File: config.mk
export PLATFORM = ihp-sg13g2
export DESIGN_NAME = mem_port_arbiter
export DESIGN_NICKNAME = d
export VERILOG_FILES = /design/src/rtl/mem_arb_pkg.sv /design/src/rtl/mem_port_arbiter_rr_arbiter.sv /design/src/rtl/mem_port_arbiter.sv
export SDC_FILE = /design/constraint.sdc
export NUM_CORES = 1
export LEC_CHECK = 0
export BUFFER_PORTS_ARGS = -buffer_cell sg13g2_buf_2
export CAP_MARGIN = 30
export CORE_ASPECT_RATIO = 2
export CORE_MARGIN = 20
export CORE_UTILIZATION = 40
export CTS_CLUSTER_SIZE = 8
export DETAILED_ROUTE_END_ITERATION = 8
export HOLD_SLACK_MARGIN = 0.03
export PLACE_DENSITY = 0.79
export SLEW_MARGIN = 10
export SYNTH_ARGS = -nofsm -noshare
export SYNTH_HDL_FRONTEND = slang
export SYNTH_SLANG_ARGS = --single-unit
File: constraint.sdc
create_clock -name clk -period 1.78 [get_ports clk]
set_input_delay 0 -clock clk [delete_from_list [all_inputs] [get_ports clk]]
set_output_delay 0 -clock clk [all_outputs]
set_load 0.005 [all_outputs]
File: src/rtl/mem_arb_pkg.sv
// Shared types for the data-memory port B arbiter.
// Request bundle, pipeline tag and request legality check.
package mem_arb_pkg;

  localparam int MEM_BYTES_DEF = 8192;
  localparam int REQ_AW = 64;
  localparam int ID_W = 3;

  typedef struct packed {
    logic [REQ_AW-1:0] addr;
    logic [31:0]       wdata;
    logic [3:0]        be;
    logic              we;
  } mem_req_t;

  typedef struct packed {
    logic            valid;
    logic [ID_W-1:0] id;
    logic            err;
    logic            we;
  } mem_pipe_t;

  function automatic logic req_bad(
    input logic [REQ_AW-1:0] addr,
    input logic [3:0]        be,
    input int unsigned       bytes
  );
    logic [REQ_AW-1:0] top;
    top = REQ_AW'(bytes - 32'd4);
    return (addr[1:0] != 2'b00) ||
           (addr > top) ||
           (be == 4'b0000);
  endfunction

endpackage

File: src/rtl/mem_port_arbiter_rr_arbiter.sv
// Rotating-priority requester select.
// Pointer moves just past the last winner.
module rr_arbiter #(
  parameter int N_REQ = 3,
  parameter int GW    = 2
) (
  input  logic             clk,
  input  logic             rst_n,
  input  logic [N_REQ-1:0] req,
  output logic [N_REQ-1:0] gnt,
  output logic [GW-1:0]    gnt_id
);

  logic [GW-1:0]      rr_ptr;
  logic [2*N_REQ-1:0] dbl;
  logic [N_REQ-1:0]   rot;
  logic [GW:0]        sum;
  logic               hit;

  // first valid requester at or after rr_ptr wins
  always_comb begin
    dbl = {req, req} >> rr_ptr;
    rot = dbl[N_REQ-1:0];
    sum = '0;
    hit = 1'b0;
    for (int k = N_REQ - 1; k >= 0; k--) begin
      if (rot[k]) begin
        hit = 1'b1;
        sum = (GW+1)'(rr_ptr) + (GW+1)'(k);
      end
    end
    if (sum >= (GW+1)'(N_REQ))
      sum = sum - (GW+1)'(N_REQ);
    gnt_id = sum[GW-1:0];
    gnt = hit ? (N_REQ'(1) << gnt_id) : '0;
  end

  // advance the pointer past each winner, wrapping at N_REQ
  always_ff @(posedge clk or negedge rst_n) begin
    if (!rst_n) begin
      rr_ptr <= '0;
    end else if (hit) begin
      if (gnt_id == GW'(N_REQ - 1))
        rr_ptr <= '0;
      else
        rr_ptr <= gnt_id + GW'(1);
    end
  end

endmodule

File: src/rtl/mem_port_arbiter.sv
// Round-robin share of data-memory port B.
// Accept, issue, respond; illegal requests answered with err.
module mem_port_arbiter
  import mem_arb_pkg::*;
#(
  parameter int N_REQ     = 3,
  parameter int MEM_BYTES = MEM_BYTES_DEF,
  parameter int ADDR_W    = 32
) (
  input  logic                    clk,
  input  logic                    rst_n,
  input  logic [N_REQ-1:0]        req_valid,
  output logic [N_REQ-1:0]        req_ready,
  input  logic [N_REQ*ADDR_W-1:0] req_addr,
  input  logic [N_REQ*32-1:0]     req_wdata,
  input  logic [N_REQ*4-1:0]      req_be,
  input  logic [N_REQ-1:0]        req_we,
  output logic [N_REQ-1:0]        rsp_valid,
  output logic [N_REQ-1:0]        rsp_err,
  output logic [31:0]             rsp_rdata,
  output logic [ADDR_W-1:0]       mem_addr,
  output logic [31:0]             mem_data_i,
  output logic [3:0]              mem_data_en,
  output logic                    mem_write_en,
  input  logic [31:0]             mem_data_o
);

  localparam int GW = (N_REQ > 1) ? $clog2(N_REQ) : 1;

  logic [N_REQ-1:0] live;
  logic [N_REQ-1:0] gnt;
  logic [GW-1:0]    gnt_id;
  logic             take;
  mem_req_t         sel;
  logic             sel_err;
  mem_pipe_t        iss;
  logic             rd_ok;

  assign live = req_valid & {N_REQ{rst_n}};

  rr_arbiter #(
    .N_REQ (N_REQ),
    .GW    (GW)
  ) u_arb (
    .clk    (clk),
    .rst_n  (rst_n),
    .req    (live),
    .gnt    (gnt),
    .gnt_id (gnt_id)
  );

  assign req_ready = gnt;
  assign take = |gnt;

  // pick the winner's fields and judge legality
  always_comb begin
    sel = '0;
    sel.addr = REQ_AW'(req_addr[int'(gnt_id)*ADDR_W +: ADDR_W]);
    sel.wdata = req_wdata[int'(gnt_id)*32 +: 32];
    sel.be = req_be[int'(gnt_id)*4 +: 4];
    sel.we = req_we[gnt_id];
    sel_err = req_bad(sel.addr, sel.be, MEM_BYTES);
  end

  // issue stage: drive memory only for legal accepted requests
  always_ff @(posedge clk or negedge rst_n) begin
    if (!rst_n) begin
      iss <= '0;
      mem_addr <= '0;
      mem_data_i <= '0;
      mem_data_en <= '0;
      mem_write_en <= 1'b0;
    end else begin
      iss.valid <= take;
      iss.id <= ID_W'(gnt_id);
      iss.err <= sel_err;
      iss.we <= sel.we;
      if (take && !sel_err) begin
        mem_addr <= sel.addr[ADDR_W-1:0];
        mem_data_i <= sel.wdata;
        mem_data_en <= sel.be;
        mem_write_en <= sel.we;
      end else begin
        mem_data_en <= '0;
        mem_write_en <= 1'b0;
      end
    end
  end

  // response stage: one-hot flags one cycle after issue
  always_ff @(posedge clk or negedge rst_n) begin
    if (!rst_n) begin
      rsp_valid <= '0;
      rsp_err <= '0;
      rd_ok <= 1'b0;
    end else begin
      rsp_valid <= iss.valid ? (N_REQ'(1) << iss.id) : '0;
      rsp_err <= (iss.valid && iss.err) ?
                 (N_REQ'(1) << iss.id) : '0;
      rd_ok <= iss.valid && !iss.err && !iss.we;
    end
  end

  // memory registers its read data, so gate it by the
  // registered good-read flag rather than re-registering
  assign rsp_rdata = rd_ok ? mem_data_o : 32'h0;

endmodule

File: ihp-sg13g2_excerpts/config.mk
# From ihp-sg13g2/config.mk (excerpt)
# The design's config.mk overrides what is set with ?=.
export DONT_USE_CELLS += \
sg13g2_lgcp_1 \
sg13g2_sighold \
sg13g2_slgcp_1 \
sg13g2_dfrbp_2
export CORE_MARGIN ?= 17.5
export PLACE_DENSITY ?= 0.65
export MIN_ROUTING_LAYER    ?= Metal2
export MAX_ROUTING_LAYER    ?= Metal5
File: ihp-sg13g2_excerpts/tech.lef
# From ihp-sg13g2/lef/sg13g2_tech.lef (excerpt)
LAYER Metal1
  TYPE ROUTING ;
  DIRECTION HORIZONTAL ;
  PITCH 0.42 ;
  WIDTH 0.16 ;
END Metal1
LAYER Metal2
  TYPE ROUTING ;
  DIRECTION VERTICAL ;
  PITCH 0.48 ;
  WIDTH 0.20 ;
END Metal2
LAYER Metal3
  TYPE ROUTING ;
  DIRECTION HORIZONTAL ;
  PITCH 0.42 ;
  WIDTH 0.20 ;
END Metal3
LAYER Metal4
  TYPE ROUTING ;
  DIRECTION VERTICAL ;
  PITCH 0.48 ;
  WIDTH 0.20 ;
END Metal4
LAYER Metal5
  TYPE ROUTING ;
  DIRECTION HORIZONTAL ;
  PITCH 0.42 ;
  WIDTH 0.20 ;
END Metal5
# From ihp-sg13g2/lef/sg13g2_stdcell.lef (excerpt)
SITE CoreSite
  CLASS CORE ;
  SIZE 0.48 BY 3.78 ;
END CoreSite
File: ihp-sg13g2_excerpts/setRC.tcl
# From ihp-sg13g2/setRC.tcl (excerpt)
# Resistance in kohm and capacitance in pF, per um of wire. Final timing uses extracted values instead.
set_layer_rc -layer Metal2 -resistance 2.53519E-03 -capacitance 1.69121E-04
set_layer_rc -layer Metal3 -resistance 1.54329E-03 -capacitance 1.82832E-04
set_layer_rc -layer Metal4 -resistance 6.31424E-04 -capacitance 1.66454E-04
set_layer_rc -layer Metal5 -resistance 6.84051E-04 -capacitance 8.57431E-05
set_wire_rc -signal -resistance 2.07259E-03 -capacitance 1.73072E-04
set_wire_rc -clock -resistance 2.48603E-03 -capacitance 1.44812E-04
File: ihp-sg13g2_excerpts/cells.lib
/* An excerpt, not the whole library; the values are those that the flow read. Cells: for some kinds
   of gate, the type with the most total area after synthesis of run 1. It also covers part of the
   worst setup path after layout of run 1. Delay tables are given for some arcs of that path. Of an
   arc's conditions, only those that set its delay on the path are kept. Other cells, attributes and
   tables are omitted. */
/* ihp-sg13g2/lib/sg13g2_stdcell_typ_1p20V_25C.lib */
library (sg13g2_stdcell_typ_1p20V_25C) {
  delay_model : table_lookup;
  capacitive_load_unit (1,pf);
  leakage_power_unit : "1pW";
  time_unit : "1ns";
  voltage_unit : "1V";
  nom_temperature : 25;
  nom_voltage : 1.2;
  operating_conditions (sg13g2_stdcell_typ_1p20V_25C) {
    process : 1;
    temperature : 25;
    voltage : 1.2;
  }
  lu_table_template (TIMING_DELAY_7x7ds1) {
    variable_1 : input_net_transition;
    variable_2 : total_output_net_capacitance;
  }
  cell (sg13g2_and2_1) {
    area : 9.072;
    cell_leakage_power : 137.61;
    pin (X) {
      direction : "output";
      function : "(A*B)";
    }
    pin (A) {
      direction : "input";
      capacitance : 0.00254256;
      rise_capacitance : 0.00254437;
      fall_capacitance : 0.00254074;
    }
    pin (B) {
      direction : "input";
      capacitance : 0.00253612;
      rise_capacitance : 0.0025895;
      fall_capacitance : 0.00248274;
    }
  }
  cell (sg13g2_buf_16) {
    area : 45.36;
    cell_leakage_power : 1385.39;
    pin (X) {
      direction : "output";
      function : "A";
    }
    pin (A) {
      direction : "input";
      capacitance : 0.0170499;
      rise_capacitance : 0.0173358;
      fall_capacitance : 0.016764;
    }
  }
  cell (sg13g2_dfrbpq_1) {
    area : 48.9888;
    cell_leakage_power : 510.516;
    pin (Q) {
      direction : "output";
      function : "IQ";
    }
    pin (CLK) {
      direction : "input";
      capacitance : 0.00276968;
      rise_capacitance : 0.00296935;
      fall_capacitance : 0.00253673;
    }
    pin (D) {
      direction : "input";
      capacitance : 0.00141962;
      rise_capacitance : 0.00140953;
      fall_capacitance : 0.00142972;
    }
    pin (RESET_B) {
      direction : "input";
      capacitance : 0.00508666;
      rise_capacitance : 0.00509659;
      fall_capacitance : 0.00507838;
    }
    ff (IQ,IQN) {
      clear : "RESET_B'";
      clocked_on : "CLK";
      next_state : "D";
    }
  }
  cell (sg13g2_mux2_1) {
    area : 18.144;
    cell_leakage_power : 246.339;
    pin (X) {
      direction : "output";
      function : "(!S*A0)+(S*A1)";
      timing () {
        related_pin : "S";
        timing_sense : negative_unate;
        timing_type : combinational;
        when : "(A0 * !A1)";
        cell_rise (TIMING_DELAY_7x7ds1) {
          index_1 ("0.0186, 0.0966, 0.174, 0.3294, 0.6408, 1.263, 2.5074");
          index_2 ("0.001, 0.0234, 0.039, 0.0648, 0.108, 0.18, 0.3");
          values ( \
            "0.115562, 0.184804, 0.228487, 0.300162, 0.420002, 0.619189, 0.950864", \
            "0.148863, 0.218209, 0.261906, 0.333675, 0.453421, 0.652689, 0.984593", \
            "0.169573, 0.238893, 0.282511, 0.354227, 0.473924, 0.673092, 1.00505", \
            "0.198968, 0.268352, 0.312032, 0.383808, 0.503451, 0.702602, 1.03451", \
            "0.239616, 0.309238, 0.352924, 0.424786, 0.544443, 0.743686, 1.07545", \
            "0.291374, 0.361519, 0.405289, 0.477068, 0.596893, 0.796155, 1.12786", \
            "0.354329, 0.426147, 0.46997, 0.541779, 0.661602, 0.861093, 1.19323" \
          );
        }
      }
    }
    pin (A0) {
      direction : "input";
      capacitance : 0.00278055;
      rise_capacitance : 0.00282301;
      fall_capacitance : 0.00273808;
    }
    pin (A1) {
      direction : "input";
      capacitance : 0.00288461;
      rise_capacitance : 0.0029269;
      fall_capacitance : 0.00284232;
    }
    pin (S) {
      direction : "input";
      capacitance : 0.00505031;
      rise_capacitance : 0.00509659;
      fall_capacitance : 0.00500403;
    }
  }
  cell (sg13g2_nand2b_2) {
    area : 14.5152;
    pin (Y) {
      direction : "output";
      function : "!(!A_N*B)";
      timing () {
        related_pin : "A_N";
        timing_sense : positive_unate;
        timing_type : combinational;
        cell_fall (TIMING_DELAY_7x7ds1) {
          index_1 ("0.0186, 0.0966, 0.174, 0.3294, 0.6408, 1.263, 2.5074");
          index_2 ("0.001, 0.0468, 0.078, 0.1296, 0.216, 0.36, 0.6");
          values ( \
            "0.0842136, 0.188233, 0.254974, 0.364938, 0.548765, 0.855287, 1.36588", \
            "0.122387, 0.226631, 0.293458, 0.40356, 0.587554, 0.894106, 1.40512", \
            "0.148539, 0.254066, 0.320917, 0.431082, 0.615266, 0.92166, 1.43262", \
            "0.18721, 0.295218, 0.362141, 0.472347, 0.656424, 0.963047, 1.47398", \
            "0.240283, 0.354225, 0.421262, 0.53126, 0.715459, 1.02227, 1.53309", \
            "0.305728, 0.43165, 0.497936, 0.608675, 0.79228, 1.09934, 1.60973", \
            "0.386684, 0.53154, 0.601177, 0.71073, 0.894434, 1.20021, 1.71059" \
          );
        }
      }
    }
    pin (A_N) {
      direction : "input";
      capacitance : 0.00219968;
      rise_capacitance : 0.00223209;
      fall_capacitance : 0.00216728;
    }
    pin (B) {
      direction : "input";
      capacitance : 0.00561566;
      rise_capacitance : 0.00570838;
      fall_capacitance : 0.00552294;
    }
  }
  cell (sg13g2_nor2b_1) {
    area : 9.072;
    cell_leakage_power : 130.258;
    pin (Y) {
      direction : "output";
      function : "!(A+!B_N)";
    }
    pin (A) {
      direction : "input";
      capacitance : 0.00292348;
      rise_capacitance : 0.00299738;
      fall_capacitance : 0.00284958;
    }
    pin (B_N) {
      direction : "input";
      capacitance : 0.00226593;
      rise_capacitance : 0.00229613;
      fall_capacitance : 0.00223574;
    }
  }
}
== Yosys cells after proc, flatten, opt, wreduce, memory -nomap -nowiden ==
Index checks and enable logic that the tools add are counted.

* Shifts and indexed selects: 6
* Reduce and logical (&&, ||, !) cells: 12
* Eq/ne operators: 1
* Muxes and demuxes: 16
* Add/subtract/negate cells: 4
* Bitwise operators: 1
* Order comparisons: 3

{| class="wikitable"
|+ Operators by type and width
! kind !! number
|-
| indexed part select 96 x 8 -> 32 bit || 2
|-
| greater-than comparator 32 x 13 -> 1 bit (second input constant) || 1
|-
| 2-to-1 mux 32 bit || 1
|-
| 2-to-1 mux 3 bit || 6
|-
| indexed part select 12 x 5 -> 4 bit || 1
|-
| left shift 1 x 2 -> 3 bit (first input constant) || 2
|-
| right shift 6 x 2 -> 3 bit || 1
|-
| 2-to-1 mux 1 bit || 5
|-
| logical AND 1 bit || 4
|-
| logical NOT 4 bit || 1
|-
| 2-to-1 mux 2 bit || 2
|-
| 2-to-1 mux 4 bit || 1
|-
| adder 2 x 1 -> 3 bit (second input constant) || 1
|-
| adder 2 x 2 -> 3 bit (second input constant) || 1
|-
| bitwise AND 3 bit || 1
|-
| greater-or-equal comparator 3 x 2 -> 1 bit (second input constant) || 1
|-
| logical NOT 1 bit || 3
|-
| < comparator 2 x 3 -> 1 bit (second input constant) || 1
|-
| OR reduction 3 bit || 1
|-
| adder 2 x 1 -> 2 bit (second input constant) || 1
|-
| binary-select mux 1 bit (select 2 bit) || 1
|-
| == test 2 bit (second input constant) || 1
|-
| logical OR 1 bit || 2
|-
| nonzero test 2 bit || 1
|-
| subtractor 2 bit (second input constant) || 1
|}

* Word-level logic and storage cells: 55
* Flip-flop bits (word level): 83
* Output and inout bits: 110

== Depth between registers and ports, before layout ==
Gate-level depths: netlist of run 1.

* Word-level depth: 14
* Mapped depth: 11
* Depth with buffers taken out: 7

== Cells and area by module ==
A second synthesis of run 1 with hierarchy kept.

* Cells, all modules: 477
* Area, all modules: 8244.4 um2

{| class="wikitable"
|+ Modules (own cells, without submodules)
! module !! instances !! area an instance (um2) !! cells an instance
|-
| mem_port_arbiter || 1 || 7937.8 || 453
|-
| rr_arbiter || 1 || 306.6 || 24
|}

== Least setup slack after synthesis of run 1 ==
No wires, ideal clock.

* Kind: reg2reg
* Start point: register u_arb.rr_ptr[1]
* End point: register mem_addr[10]
* Cell stages (with the launch flop): 11
* Data required time: 1658 ps
* Path buffers: 3
* Period minus slack after synthesis: 1679 ps
* Path slack: 101 ps
* Arrival time: 1557 ps
* Library setup time: 122 ps
* Path through: dfrbpq_1 > nand2b_2 > a221oi_1 > buf_8 > mux2_1 > a221oi_1 > o21ai_1 > nor4_2 > buf_8 > buf_16 > mux2_1

* Word-level cells in the longest chain between the ends: 12

{| class="wikitable"
|+ Ends and longest elaborated chain
! element !! line !! RTL
|-
| start, declared || mem_port_arbiter_rr_arbiter.sv:14 || <nowiki>logic [GW-1:0] rr_ptr;</nowiki>
|-
| start signal, assigned || mem_port_arbiter_rr_arbiter.sv:46 || <nowiki>rr_ptr <= gnt_id + GW'(1);</nowiki>
|-
| adder 2 x 2 -> 3 bit or right shift 6 x 2 -> 3 bit (tied branches) || mem_port_arbiter_rr_arbiter.sv:29, mem_port_arbiter_rr_arbiter.sv:22 ||
|-
| 2-to-1 mux 3 bit (3 in a row) || mem_port_arbiter_rr_arbiter.sv:27 || <nowiki>if (rot[k]) begin</nowiki>
|-
| greater-or-equal comparator 3 x 2 -> 1 bit or subtractor 2 bit (tied branches) || mem_port_arbiter_rr_arbiter.sv:32, mem_port_arbiter_rr_arbiter.sv:33 ||
|-
| 2-to-1 mux 2 bit || mem_port_arbiter_rr_arbiter.sv:32 || <nowiki>if (sum >= (GW+1)'(N_REQ))</nowiki>
|-
| indexed part select 96 x 8 -> 32 bit || mem_port_arbiter.sv:58 || <nowiki>sel.addr = REQ_AW'(req_addr[int'(gnt_id)*ADDR_W +: ADDR_W]);</nowiki>
|-
| greater-than comparator 32 x 13 -> 1 bit or nonzero test 2 bit (tied branches) || mem_arb_pkg.sv:31, mem_arb_pkg.sv:30 ||
|-
| logical OR 1 bit || mem_arb_pkg.sv:30 || <nowiki>return (addr[1:0] != 2'b00) ||</nowiki>
|-
| logical OR 1 bit || mem_arb_pkg.sv:31 || <nowiki>(addr > top) ||</nowiki>
|-
| logical NOT 1 bit || mem_port_arbiter.sv:78 || <nowiki>if (take && !sel_err) begin</nowiki>
|-
| logical AND 1 bit || mem_port_arbiter.sv:78 ||
|-
| end signal, assigned || mem_port_arbiter.sv:79 || <nowiki>mem_addr <= sel.addr[ADDR_W-1:0];</nowiki>
|-
| end, declared || mem_port_arbiter.sv:21 || <nowiki>output logic [ADDR_W-1:0] mem_addr,</nowiki>
|}

Parallel ways exist; a longest one is shown, timed or not.
A chain may end at the register's enable or synchronous reset.

== Worst setup path after layout of run 1 ==
* Start point: register u_arb.rr_ptr[1]
* End point: register mem_data_i[31]

* Word-level cells in the longest chain between the ends: 12

{| class="wikitable"
|+ Ends and longest elaborated chain
! element !! line !! RTL
|-
| adder 2 x 2 -> 3 bit or right shift 6 x 2 -> 3 bit (tied branches) || mem_port_arbiter_rr_arbiter.sv:29, mem_port_arbiter_rr_arbiter.sv:22 ||
|-
| 2-to-1 mux 3 bit (3 in a row) || mem_port_arbiter_rr_arbiter.sv:27 ||
|-
| greater-or-equal comparator 3 x 2 -> 1 bit or subtractor 2 bit (tied branches) || mem_port_arbiter_rr_arbiter.sv:32, mem_port_arbiter_rr_arbiter.sv:33 ||
|-
| 2-to-1 mux 2 bit || mem_port_arbiter_rr_arbiter.sv:32 ||
|-
| indexed part select 96 x 8 -> 32 bit || mem_port_arbiter.sv:58 ||
|-
| greater-than comparator 32 x 13 -> 1 bit or nonzero test 2 bit (tied branches) || mem_arb_pkg.sv:31, mem_arb_pkg.sv:30 ||
|-
| logical OR 1 bit || mem_arb_pkg.sv:30 ||
|-
| logical OR 1 bit || mem_arb_pkg.sv:31 ||
|-
| logical NOT 1 bit || mem_port_arbiter.sv:78 ||
|-
| logical AND 1 bit || mem_port_arbiter.sv:78 ||
|-
| end signal, assigned || mem_port_arbiter.sv:80 || <nowiki>mem_data_i <= sel.wdata;</nowiki>
|-
| end, declared || mem_port_arbiter.sv:22 || <nowiki>output logic [31:0] mem_data_i,</nowiki>
|}

Parallel ways exist; a longest one is shown, timed or not.

== The excerpt's cells in the synthesized netlist of run 1 ==
{| class="wikitable"
|+ Cells by type
! library cell !! number !! total area (um2)
|-
| dfrbpq_1 || 83 || 4066.1
|-
| mux2_1 || 140 || 2540.2
|-
| and2_1 || 43 || 390.1
|-
| nor2b_1 || 21 || 190.5
|-
| buf_16 || 4 || 181.4
|-
| nand2b_2 || 1 || 14.5
|-
| other types (23) || 81 || 829.1
|-
| total || 373 || 8211.9
|}

== Cell delays on the worst setup path of the routed design of run 1 ==
With extracted wires. A load is pins plus wire; the timer also models wire resistance, so a delay can differ from the table's value at that load.

* Kind: reg2reg
* Launch clock arrival: 0.2894 ns

{| class="wikitable"
|+ Arc by arc
! library cell !! timing arc !! edge in and out !! input wire delay (ns) !! input slew (ns) !! fanout !! load capacitance (pF) !! cell delay (ns) !! arrival at the output (ns)
|-
| dfrbpq_2 || CLK to Q || rise to fall || 0.0000 || 0.0270 || 3 || 0.0132 || 0.1873 || 0.4767
|-
| nand2b_2 || A_N to Y || fall to fall || 0.0002 || 0.0334 || 2 || 0.0071 || 0.1053 || 0.5822
|-
| a221oi_1 || B2 to Y || fall to rise || 0.0001 || 0.0402 || 2 || 0.0085 || 0.1824 || 0.7646
|-
| buf_2 || A to X || rise to rise || 0.0001 || 0.1696 || 4 || 0.0220 || 0.1496 || 0.9143
|-
| buf_8 || A to X || rise to rise || 0.0002 || 0.0587 || 8 || 0.0390 || 0.0901 || 1.0045
|-
| mux2_1 || S to X || rise to fall || 0.0006 || 0.0332 || 1 || 0.0057 || 0.1586 || 1.1637
|-
| mux2_1 || A1 to X || fall to fall || 0.0001 || 0.0413 || 2 || 0.0122 || 0.1435 || 1.3073
|-
| nor4_2 || A to Y || fall to rise || 0.0002 || 0.0605 || 2 || 0.0115 || 0.1882 || 1.4956
|-
| nor4_2 || D to Y || rise to fall || 0.0001 || 0.1548 || 1 || 0.0030 || 0.0605 || 1.5563
|-
| buf_2 || A to X || fall to fall || 0.0000 || 0.0430 || 2 || 0.0254 || 0.1050 || 1.6613
|-
| buf_8 || A to X || fall to fall || 0.0006 || 0.0511 || 6 || 0.0590 || 0.0982 || 1.7600
|-
| buf_8 || A to X || fall to fall || 0.0022 || 0.0375 || 8 || 0.0511 || 0.0894 || 1.8516
|-
| mux2_1 || S to X || fall to rise || 0.0008 || 0.0339 || 1 || 0.0045 || 0.1329 || 1.9853
|}

* Arrival time: 1.9853 ns
* Data required time: 1.9541 ns
* Path slack: -0.0312 ns

==> results of run 1 <==
[cell type report]
type	instances	area, um^2
clock buffers	17	749
clock inverters	13	70.8
fillers	897	6490
inverters	4	21.8
multi-input cells	262	3750
flip-flops and latches	83	4070
repair buffers	467	4660
[routing by layer]
metal | GRT usage [%] | vias to the layer above
Metal1 | - | 2330
Metal2 | 27.1 | 2078
Metal3 | 16.8 | 140
Metal4 | 0.625 | 0
Metal5 | 0 | -
[registers in the layout, indices dropped and copies added (netlist names)]
signal / count
iss: 5
mem_addr: 32
mem_data_en: 4
mem_data_i: 32
mem_write_en: 1
rd_ok: 1
rsp_err: 3
rsp_valid: 3
u_arb.rr_ptr: 2
[worst max-delay path: stages, from the launching register on]
cell and delay, ns:
dfrbpq_2 0.19, nand2b_2 0.11, a221oi_1 0.18, buf_2 0.15, buf_8 0.09, mux2_1 0.16, mux2_1 0.14, nor4_2 0.19
nor4_2 0.06, buf_2 0.10, buf_8 0.10, buf_8 0.09, mux2_1 0.13
[cells by family after synthesis]
family / count (synthesis) / synth area share [%]
multiplexers: 140 / 30.9
AND/OR/NAND/NOR: 108 / 12.7
flip-flops: 83 / 49.5
buffers and inverters: 28 / 4.86
AO/OA/AOI/OAI: 14 / 1.97
[power by group]
part | internal [mW] | total (mW) | switching (mW)
sequential | 2.56 | 2.57 | 0.0106
combinational | 0.390 | 0.600 | 0.210
clock | 1.36 | 1.94 | 0.580
total | 4.31 | 5.12 | 0.800
[how the worst min path moves through the flow]
stage | start | end | cells past startpoint
4_1_cts | req_be[10] | mem_data_en[2]$_DFF_PN0_ | 4
6_report | req_be[10] | mem_data_en[2]$_DFF_PN0_ | 4
5_1_grt | req_be[9] | mem_data_en[1]$_DFF_PN0_ | 4
3_3_place_gp | mem_data_o[30] | rsp_rdata[30] | 3
2_1_floorplan | mem_data_o[30] | rsp_rdata[30] | 1
3_5_place_dp | mem_data_o[23] | rsp_rdata[23] | 3
[layout by cell type, fill, tap and decap left out, drive strengths merged]
master and n:
nand3b 2, a21oi 3, inv 17, mux2 140, a21o 4, nor2b 22, nand2b 4, dlygate4sd3 47
and2 43, nor3 11, nand4 2, a221oi 3, nand2 3, dfrbpq 83, buf 437, nor2 5
or3 1, nand3 1, and3 1, o21ai 2, or4 2, a22oi 2, nor4 11
[timing repair]
action / 4_1_cts / 5_1_grt
pin swaps: 3 / 4
hold buffers: 47 / 0
gates resized for setup: 11 / 7
setup endpoints to repair: 48 / 64
setup buffers: 4 / 2
cloned: 0 / 0
endpoints found under the hold margin: 47 / 0
[cells in the mapped netlist]
master / count / area share, %
or3_1: 1 / 0.15
dfrbpq_1: 83 / 50
nor2b_2: 1 / 0.15
nor4_2: 2 / 0.53
a21oi_1: 3 / 0.33
a21o_1: 4 / 0.62
buf_16: 4 / 2.2
a22oi_1: 2 / 0.26
buf_1: 14 / 1.2
buf_8: 2 / 0.57
nand2_1: 3 / 0.27
nor2b_1: 21 / 2.3
buf_2: 2 / 0.22
nand4_1: 2 / 0.27
nor4_1: 9 / 1.2
and3_1: 1 / 0.15
nand2b_2: 1 / 0.18
and2_1: 43 / 4.8
nor2_1: 5 / 0.44
buf_4: 2 / 0.35
nor3_1: 11 / 1.2
mux2_1: 140 / 31
or4_1: 2 / 0.35
nand3_1: 1 / 0.11
o21ai_1: 2 / 0.22
inv_1: 4 / 0.27
nand3b_1: 2 / 0.31
a221oi_1: 3 / 0.53
nand2b_1: 3 / 0.33
==> run_results.csv, run 1 <==
group,metric,value,unit
timing,fin_ws,-0.0312,ns
grt,grt_pass1_vias,4767,
placement,place_congestion,0.696,
die,die_h,243,um
cells_and_area,post-route-util,67.3,%
placement,place_inst,764,
die,initial_utilization,41.4,%
run_status,violations,"max-fanout violations, negative setup slack",
synth,syn_inst,373,
worst_setup_path,startpoint_type,"flop",
timing,min_period_over_period,102,%
synth,netlist_area,8210,um^2
timing,drv_fanout,1,
worst_setup_path,crit_end,"mem_data_i[31]$_DFFE_PN0P_",
drt,drt-vias-per-instance,5.38,
worst_setup_path,rrSetupSlack,-0.03,ns
cells_and_area,stdcell_count,846,
timing,holdWs,0.0602,ns
drt,wl_metal3,12.7,mm
placement,dp_slack,-0.103,ns
power_and_ir_drop,total_leakage_power,538,nW
synth,synth_cell_types,29,
placement,io_buffers,353,
cells_and_area,fin_nets,1079,
power_and_ir_drop,irDropWorstVdd,0.00415,V
synth,yosysSeqAreaShare,49.5,%
drt,antenna_left,0,
cells_and_area,final_area,13300,um^2
worst_setup_path,critPathLaunch,"u_arb.rr_ptr[1]$_DFFE_PN0P_",
drt,vias,4548,
cells_and_area,layout-drive-gt1-share,47.3,%
timing,rsz0062_at_grt,"yes",
timing,maxSlewHeadroom,90.1,%
clock_tree,tritoncts,"built",
die,die_w,141,um
die,num_tap_cells,0,
grt,gr-total-overflow,0,
synth,syn-num-nets,617,
run,maxCapViolations,0,
die,rows,52,
worst_setup_path,endpoint_kind,"flop",
timing,hold_violations,0,
drt,routed.top_layer,"Metal4",
clock_tree,cts-root-buf,"buf_8",
worst_setup_path,crit_type,"reg2reg",
cells_and_area,area_growth,62.3,%
worst_setup_path,rr_startpoint,"u_arb.rr_ptr[1]$_DFFE_PN0P_",
timing,finalSetupViolations,45,
timing,clock.fmax,552,MHz
drt,routed_wl,27.7,mm
worst_setup_path,crit_fanout,8,
placement,dpl-instance-area,11600,um^2
grt,grt_max_degree,17,
clock_tree,clk_pin_slew_worst_paths,0.03,ns
synth,ys_ff_latch,83,
grt,antenna_found_initial,0,
clock_tree,cts.sink_count,83,
timing,fin_setup_tns,-0.760,ns
synth,ys_warn_count,1,
clock_tree,numCtsBuffers,17,
drt,drtPass1Iterations,4,
hold_path,hold_path_class,"in2reg",
drt,drt_iter0_drc,254,
timing,fin_skew,0.00578,ns
power_and_ir_drop,power_density,384,nW/um^2
worst_setup_path,rr_worst_depth,12,
power_and_ir_drop,report.power.total,5.12,mW
clock_tree,clock_latency,0.30,ns
worst_setup_path,crit_arrival,1.99,ns
drt,wl_metal2,13.9,mm
die,io_pins,354,
drt,routedWlPerCell,32.7,um
drt,route.metal4.wl,1.04,mm
worst_setup_path,worstPathRequired,1.95,ns
clock_tree,h-tree-depth,4,
cells_and_area,antenna_cells,0,
placement,dp_hpwl,22.6,mm
timing,finalMaxSlewViolations,0,
timing,fin_crit,1.81,ns
grt,grt_pass1_wl,39.0,mm
die,core_area,19800,um^2
clock_tree,ctsLongestPathBuffers,2,
worst_setup_path,r2r_end,"mem_data_i[31]$_DFFE_PN0P_",
die,die-area,34300,um^2
run_status,outcome,"finished, violations left",
timing,worstMarginPinSlew,0.248,ns
grt,grtUsageTotal,10.8,%
drt,drcViolationCount,0,
synth,avgSynthCellArea,22.0,um^2
Note: power is estimated with default switching activity, not from simulation.
==> run 2: changes to the inputs <==
--- a/config.mk
+++ b/config.mk
@@ -14,6 +14,7 @@
 export DETAILED_ROUTE_END_ITERATION = 8
 export HOLD_SLACK_MARGIN = 0.03
 export PLACE_DENSITY = 0.79
+export RECOVER_POWER = 100
 export SLEW_MARGIN = 10
 export SYNTH_ARGS = -nofsm -noshare
 export SYNTH_HDL_FRONTEND = slang
==> run 2 against run 1 <==
The run still ends with max-fanout violations, negative setup slack unresolved. Maximum frequency increased by 0.18%. Die area is the same. Sequential power is essentially flat. Non-clock buffer count unchanged. Worst hold slack gained 0.00050 ns. Combinational power is 1% lower. Setup slack better by 0.0033 ns. First-iteration DRC count rose by 4.3%. Final cell count did not move. Sequential cell count did not move. Clock power barely moved. Clock-buffer cell count is the same. Largest cell class unchanged. Largest power group unchanged.
==> run_results.csv, run 2 (synthesis results as in run 1) <==
group,metric,value,unit
worst_setup_path,crit_fanout,8,
cells_and_area,final_common_cell,"buf_2",
timing,fin_ws,-0.0279,ns
timing,min_period_over_period,102,%
clock_tree,ctsLongestPathBuffers,2,
worst_setup_path,slowest_delay,0.19,ns
cells_and_area,multi_input_area,3750,um^2
timing,maxSlewHeadroom,89.9,%
drt,antenna_left,0,
cells_and_area,layout_common_cells,"252 x buf_2, 157 x buf_1, 140 x mux2_1",
placement,io_buffers,353,
clock_tree,cts.sink_count,83,
grt,gr-total-overflow,0,
drt,route.metal4.wl,887,um
power_and_ir_drop,power_density,389,nW/um^2
die,die_w,141,um
die,core_area,19800,um^2
timing,holdWs,0.0607,ns
drt,drtPass1Iterations,4,
placement,dp_slack,-0.103,ns
worst_setup_path,crit_type,"reg2reg",
worst_setup_path,crit_path_top_delay_cell,"dfrbpq_2",
clock_tree,tritoncts,"built",
hold_path,hold_path_class,"in2reg",
timing,rsz0062_at_grt,"yes",
clock_tree,h-tree-depth,4,
clock_tree,cts-root-buf,"buf_8",
run,maxCapViolations,0,
power_and_ir_drop,total_leakage_power,531,nW
cells_and_area,regArea,4070,um^2
timing,fin_crit,1.81,ns
clock_tree,numCtsBuffers,17,
worst_setup_path,path_cells,"nand2b_2 > a221oi_1 > buf_2 > buf_8 > mux2_1 > mux2_1 > nor4_2 > nor4_2 > buf_2 > buf_8 > buf_8 > mux2_1",
drt,vias,4583,
worst_setup_path,crit_arrival,1.98,ns
cells_and_area,largestRegisters,"mem_addr: 32 flops, mem_data_i: 32 flops, iss: 5 flops",
drt,wl_metal3,12.7,mm
cells_and_area,post-route-util,66.2,%
power_and_ir_drop,irDropWorstVdd,0.00453,V
die,die-area,34300,um^2
timing,clock.fmax,553,MHz
placement,dpl-instance-area,11600,um^2
die,initial_utilization,41.4,%
grt,grt_max_degree,17,
timing,fin_skew,0.00583,ns
run_status,outcome,"finished, violations left",
drt,routed_wl,27.5,mm
cells_and_area,fin_nets,1079,
die,num_tap_cells,0,
timing,hold_violations,0,
timing,finalMaxSlewViolations,0,
power_and_ir_drop,pwr-share-clk,38.1,%
grt,grt_pass1_vias,4767,
drt,routedWlPerCell,32.5,um
grt,grt_pass1_wl,39.0,mm
power_and_ir_drop,seq_power_share,50.3,%
cells_and_area,layout-drive-gt1-share,34.0,%
timing,worstMarginPinSlew,0.254,ns
power_and_ir_drop,p_int,4.31,mW
run_status,violations,"max-fanout violations, negative setup slack",
drt,routed.top_layer,"Metal4",
cells_and_area,final_area,13100,um^2
grt,antenna_found_initial,0,
die,rows,52,
drt,wl_metal2,13.9,mm
drt,drt-vias-per-instance,5.42,
placement,dp_hpwl,22.6,mm
power_and_ir_drop,p_comb_share,11.6,%
power_and_ir_drop,swShare,15.6,%
drt,drt_iter0_drc,265,
worst_setup_path,worstPathRequired,1.95,ns
worst_setup_path,startpoint_type,"flop",
drt,drcViolationCount,0,
power_and_ir_drop,report.power.total,5.11,mW
worst_setup_path,endpoint_kind,"flop",
placement,place_congestion,0.696,
power_and_ir_drop,switchingPower,0.799,mW
die,die_h,243,um
clock_tree,clk_pin_slew_worst_paths,0.03,ns
die,io_pins,354,
clock_tree,clock_latency,0.29,ns
cells_and_area,antenna_cells,0,
grt,grtUsageTotal,10.8,%
cells_and_area,area_growth,59.7,%
timing,finalSetupViolations,44,
timing,drv_fanout,1,
cells_and_area,nFillCells,972,
run 2: changes by cell type in the layout (fill, tap and decap cells not counted):
cell,delta
buf_4,-1
buf_2,-111
buf_1,+112
run 2: worst paths after layout:
| check | to | cells after the start | startpoint | slack (ns) |
|---|---|---|---|---|
| max in group asynchronous | mem_addr[18]$_DFFE_PN0P_ | 5 | rst_n | 0.75 |
| worst max-delay path | mem_data_i[31]$_DFFE_PN0P_ | 12 | u_arb.rr_ptr[1]$_DFFE_PN0P_ | -0.03 |
| worst min register to register | rd_ok$_DFF_PN0_ | 1 | iss[0]$_DFF_PN0_ | 0.24 |
| worst min-delay path | mem_data_en[2]$_DFF_PN0_ | 4 | req_be[10] | 0.06 |
| min in group asynchronous | mem_data_i[13]$_DFFE_PN0P_ | 2 | rst_n | 0.27 |
| worst max register to register | mem_data_i[31]$_DFFE_PN0P_ | 12 | u_arb.rr_ptr[1]$_DFFE_PN0P_ | -0.03 |
run 2: area by class of cell:
type,count,area share (%)
timing repair buffer,467,33.9
sequential,83,31.0
multi-input combinational,262,28.6
clock buffer,17,5.71
clock inverter,13,0.539
inverter,4,0.166
run 2: what timing repair did:
action,4_1_cts,5_1_grt
pin swaps,3,4
setup buffers,4,2
setup endpoints to repair,48,64
hold buffers,47,0
hold endpoints to repair,47,0
resized for setup,11,7
run 2: stage by stage:
stage,std cells,TNS [ns]
5_1_grt,846,-8.81
4_1_cts,844,-0.307
2_1_floorplan,373,0
3_3_place_gp,764,-0.759
6_report,846,-0.603
3_5_place_dp,764,-3.01
run 2: critical path, delay by kind of cell (launching register included):
kind,cells,cell delay (ns)
AOI/OAI and AO/OA,1,0.18
buffers and inverters,5,0.54
DFF,1,0.19
and+or+nand+nor,3,0.36
muxes,3,0.43
run 2: layer usage:
layer   vias to the layer above  global-route usage, %
Metal5                        -                      0
Metal4                        0                  0.625
Metal3                      130                   16.8
Metal2                     2122                   27.1
Metal1                     2331                      -
run 2: power by group through the flow:
stage	Combinational [mW]	Sequential [mW]	Clock, mW
floorplan	0.242	2.59	0
global placement	0.504	2.59	0
detailed placement	0.520	2.59	0
CTS	0.590	2.57	1.97
global route	0.638	2.57	2.05
finish	0.594	2.57	1.94
==> run 3: changes to the inputs <==
--- a/config.mk
+++ b/config.mk
@@ -7,13 +7,16 @@
 export LEC_CHECK = 0
 export BUFFER_PORTS_ARGS = -buffer_cell sg13g2_buf_2
 export CAP_MARGIN = 30
+export CELL_PAD_IN_SITES_DETAIL_PLACEMENT = 1
+export CELL_PAD_IN_SITES_GLOBAL_PLACEMENT = 1
 export CORE_ASPECT_RATIO = 2
-export CORE_MARGIN = 20
-export CORE_UTILIZATION = 40
+export CORE_MARGIN = 35
+export CORE_UTILIZATION = 30
+export CTS_CLUSTER_DIAMETER = 150
 export CTS_CLUSTER_SIZE = 8
 export DETAILED_ROUTE_END_ITERATION = 8
 export HOLD_SLACK_MARGIN = 0.03
-export PLACE_DENSITY = 0.79
+export PLACE_DENSITY_LB_ADDON = 0.1
 export RECOVER_POWER = 100
 export SLEW_MARGIN = 10
 export SYNTH_ARGS = -nofsm -noshare
==> run 3 against run 2 <==
The flow finishes with violations (max-fanout violations). Global-route usage is 3.3 points lower. Combinational power is 1% higher. Routed wire length is 21% higher. Clock skew is 0.0017 ns lower. Final cell count is 1.4% higher. Setup slack better by 0.030 ns. Total power is 0.99% higher. Register-to-register slack better by 0.03 ns. Sequential share of layout area is 0.95 points lower. Via count is 4.2% lower. Design area is 3.2% higher. Sequential power hardly changed. Critical path type unchanged. Highest routed layer unchanged.
==> run_results.csv, run 3 (synthesis results as in run 1) <==
group,metric,value,unit
die,die_w,187,um
worst_setup_path,crit_fanout,7,
grt,metal2_usage,15.9,%
timing,fin_skew,0.00408,ns
power_and_ir_drop,power_density,381,nW/um^2
hold_path,hold_path_class,"in2reg",
cells_and_area,antenna_cells,0,
drt,drtPass1Iterations,4,
drt,drcViolationCount,0,
cells_and_area,area_growth,64.8,%
timing,worstMarginPinSlew,0.258,ns
power_and_ir_drop,pwr-share-clk,38.6,%
drt,antenna_left,0,
clock_tree,ctsLongestPathBuffers,2,
grt,grt_max_degree,17,
drt,vias,4392,
placement,dpl-instance-area,11600,um^2
run_status,violations,"max-fanout violations",
timing,maxSlewHeadroom,89.7,%
cells_and_area,final_area,13500,um^2
die,die-area,56800,um^2
cells_and_area,layout-drive-gt1-share,36.7,%
cells_and_area,regArea,4070,um^2
grt,grt_pass1_wl,44.1,mm
grt,grt.metal3_usage,14.1,%
cells_and_area,post-route-util,50.3,%
power_and_ir_drop,total_leakage_power,875,nW
clock_tree,clk_pin_slew_worst_paths,0.03,ns
worst_setup_path,crit_type,"reg2reg",
clock_tree,numCtsBuffers,17,
power_and_ir_drop,p_int,4.31,mW
cells_and_area,largestRegisters,"mem_addr: 32 flops, mem_data_i: 32 flops, iss: 5 flops",
placement,io_buffers,353,
clock_tree,h-tree-depth,4,
grt,grt_pass1_vias,4921,
clock_tree,cts.sink_count,83,
die,core_area,26900,um^2
cells_and_area,nFillCells,1798,
grt,antenna_found_initial,0,
die,num_tap_cells,0,
timing,min_period_over_period,99.9,%
clock_tree,cts-root-buf,"buf_8",
grt,gr-total-overflow,0,
worst_setup_path,crit_arrival,1.95,ns
power_and_ir_drop,irDropWorstVdd,0.00705,V
cells_and_area,final_common_cell,"buf_2",
run_status,outcome,"finished, violations left",
die,die_h,304,um
timing,rsz0062_at_grt,"yes",
worst_setup_path,startpoint_type,"flop",
die,initial_utilization,30.5,%
cells_and_area,fin_nets,1091,
grt,busiest_layer,"Metal2",
timing,finalSetupViolations,0,
placement,place_congestion,0.647,
drt,routedWlPerCell,38.7,um
placement,dp_hpwl,28.6,mm
timing,finalMaxSlewViolations,0,
timing,fin_ws,0.00196,ns
power_and_ir_drop,seq_power_share,49.8,%
power_and_ir_drop,swShare,16.4,%
die,rows,61,
power_and_ir_drop,p_comb_share,11.6,%
placement,dp_slack,-0.104,ns
clock_tree,tritoncts,"built",
cells_and_area,multi_input_area,3760,um^2
run,maxCapViolations,0,
grt,grtUsageTotal,7.47,%
worst_setup_path,worstPathRequired,1.95,ns
worst_setup_path,endpoint_kind,"flop",
timing,hold_violations,0,
timing,clock.fmax,562,MHz
power_and_ir_drop,switchingPower,0.845,mW
cells_and_area,layout_common_cells,"269 x buf_2, 143 x buf_1, 140 x mux2_1",
grt,grt_use_metal4,0.0304,%
drt,drt-vias-per-instance,5.12,
drt,drt_iter0_drc,144,
timing,drv_fanout,1,
timing,fin_setup_tns,0,ns
die,io_pins,354,
timing,fin_crit,1.78,ns
clock_tree,clock_latency,0.29,ns
drt,routed_wl,33.2,mm
run 3: changes by cell type in the layout (fill, tap and decap cells not counted), sizes merged:
cell         previous run  this run
buf                   437       447
dlygate4sd3            47        49
run 3: repair_timing:
| item | in CTS | in global routing |
|---|---|---|
| hold endpoints to repair | 48 | 0 |
| hold buffers | 49 | 0 |
| setup buffers | 12 | 11 |
| resized for setup | 15 | 21 |
| setup endpoints to repair | 48 | 70 |
| pin swaps | 4 | 4 |
run 3: final cells by class:
class / instances / share of cell area, %
Timing Repair Buffer: 479 / 35.9
Sequential cell: 83 / 30.1
Multi-Input combinational cell: 262 / 27.8
Clock buffer: 17 / 5.54
Clock inverter: 13 / 0.523
Inverter: 4 / 0.161
run 3: power groups by stage:
stage                     logic (mW)  clock network [mW]  registers [mW]
after floorplan                0.242                   0            2.59
after global placement         0.507                   0            2.59
after detailed placement       0.521                   0            2.59
after CTS                      0.597                2.04            2.57
after global routing           0.645                2.10            2.57
final                          0.600                1.99            2.57
run 3: worst paths after layout:
kind | from | endpoint | slack, ns | cells after the start
max | u_arb.rr_ptr[1]$_DFFE_PN0P_ | mem_data_i[5]$_DFFE_PN0P_ | 0.002 | 11
min | req_be[11] | mem_data_en[3]$_DFF_PN0_ | 0.07 | 4
max reg2reg | u_arb.rr_ptr[1]$_DFFE_PN0P_ | mem_data_i[5]$_DFFE_PN0P_ | 0.002 | 11
min reg2reg | iss[0]$_DFF_PN0_ | rd_ok$_DFF_PN0_ | 0.25 | 1
max in group asynchronous | rst_n | mem_addr[17]$_DFFE_PN0P_ | 0.55 | 6
min in group asynchronous | rst_n | mem_data_en[2]$_DFF_PN0_ | 0.11 | 2
run 3: per-stage QoR:
step	hold slack, ns	power, mW	instances
floorplan	0.0583	2.83	373
global placement	0.199	3.10	758
detailed placement	0.199	3.11	758
CTS	0.0429	5.20	849
global route	0.0503	5.31	858
finish	0.0663	5.16	858
run 3: worst max-delay path, stage by stage (launching register included):
cell	delay, ns
dfrbpq_2	0.19
nand2b_2	0.13
a221oi_1	0.17
buf_2	0.15
mux2_1	0.17
a221oi_1	0.14
o21ai_1	0.11
nor4_2	0.16
buf_1	0.12
buf_8	0.10
buf_16	0.09
mux2_1	0.15
run 3: layer usage:
metal | share of wire, % | routed length (um) | vias up
Metal1 | - | - | 2359
Metal2 | 46 | 15400 | 2015
Metal3 | 53 | 17600 | 18
Metal4 | 0.55 | 181 | 0
Metal5 | 0 | 0 | -
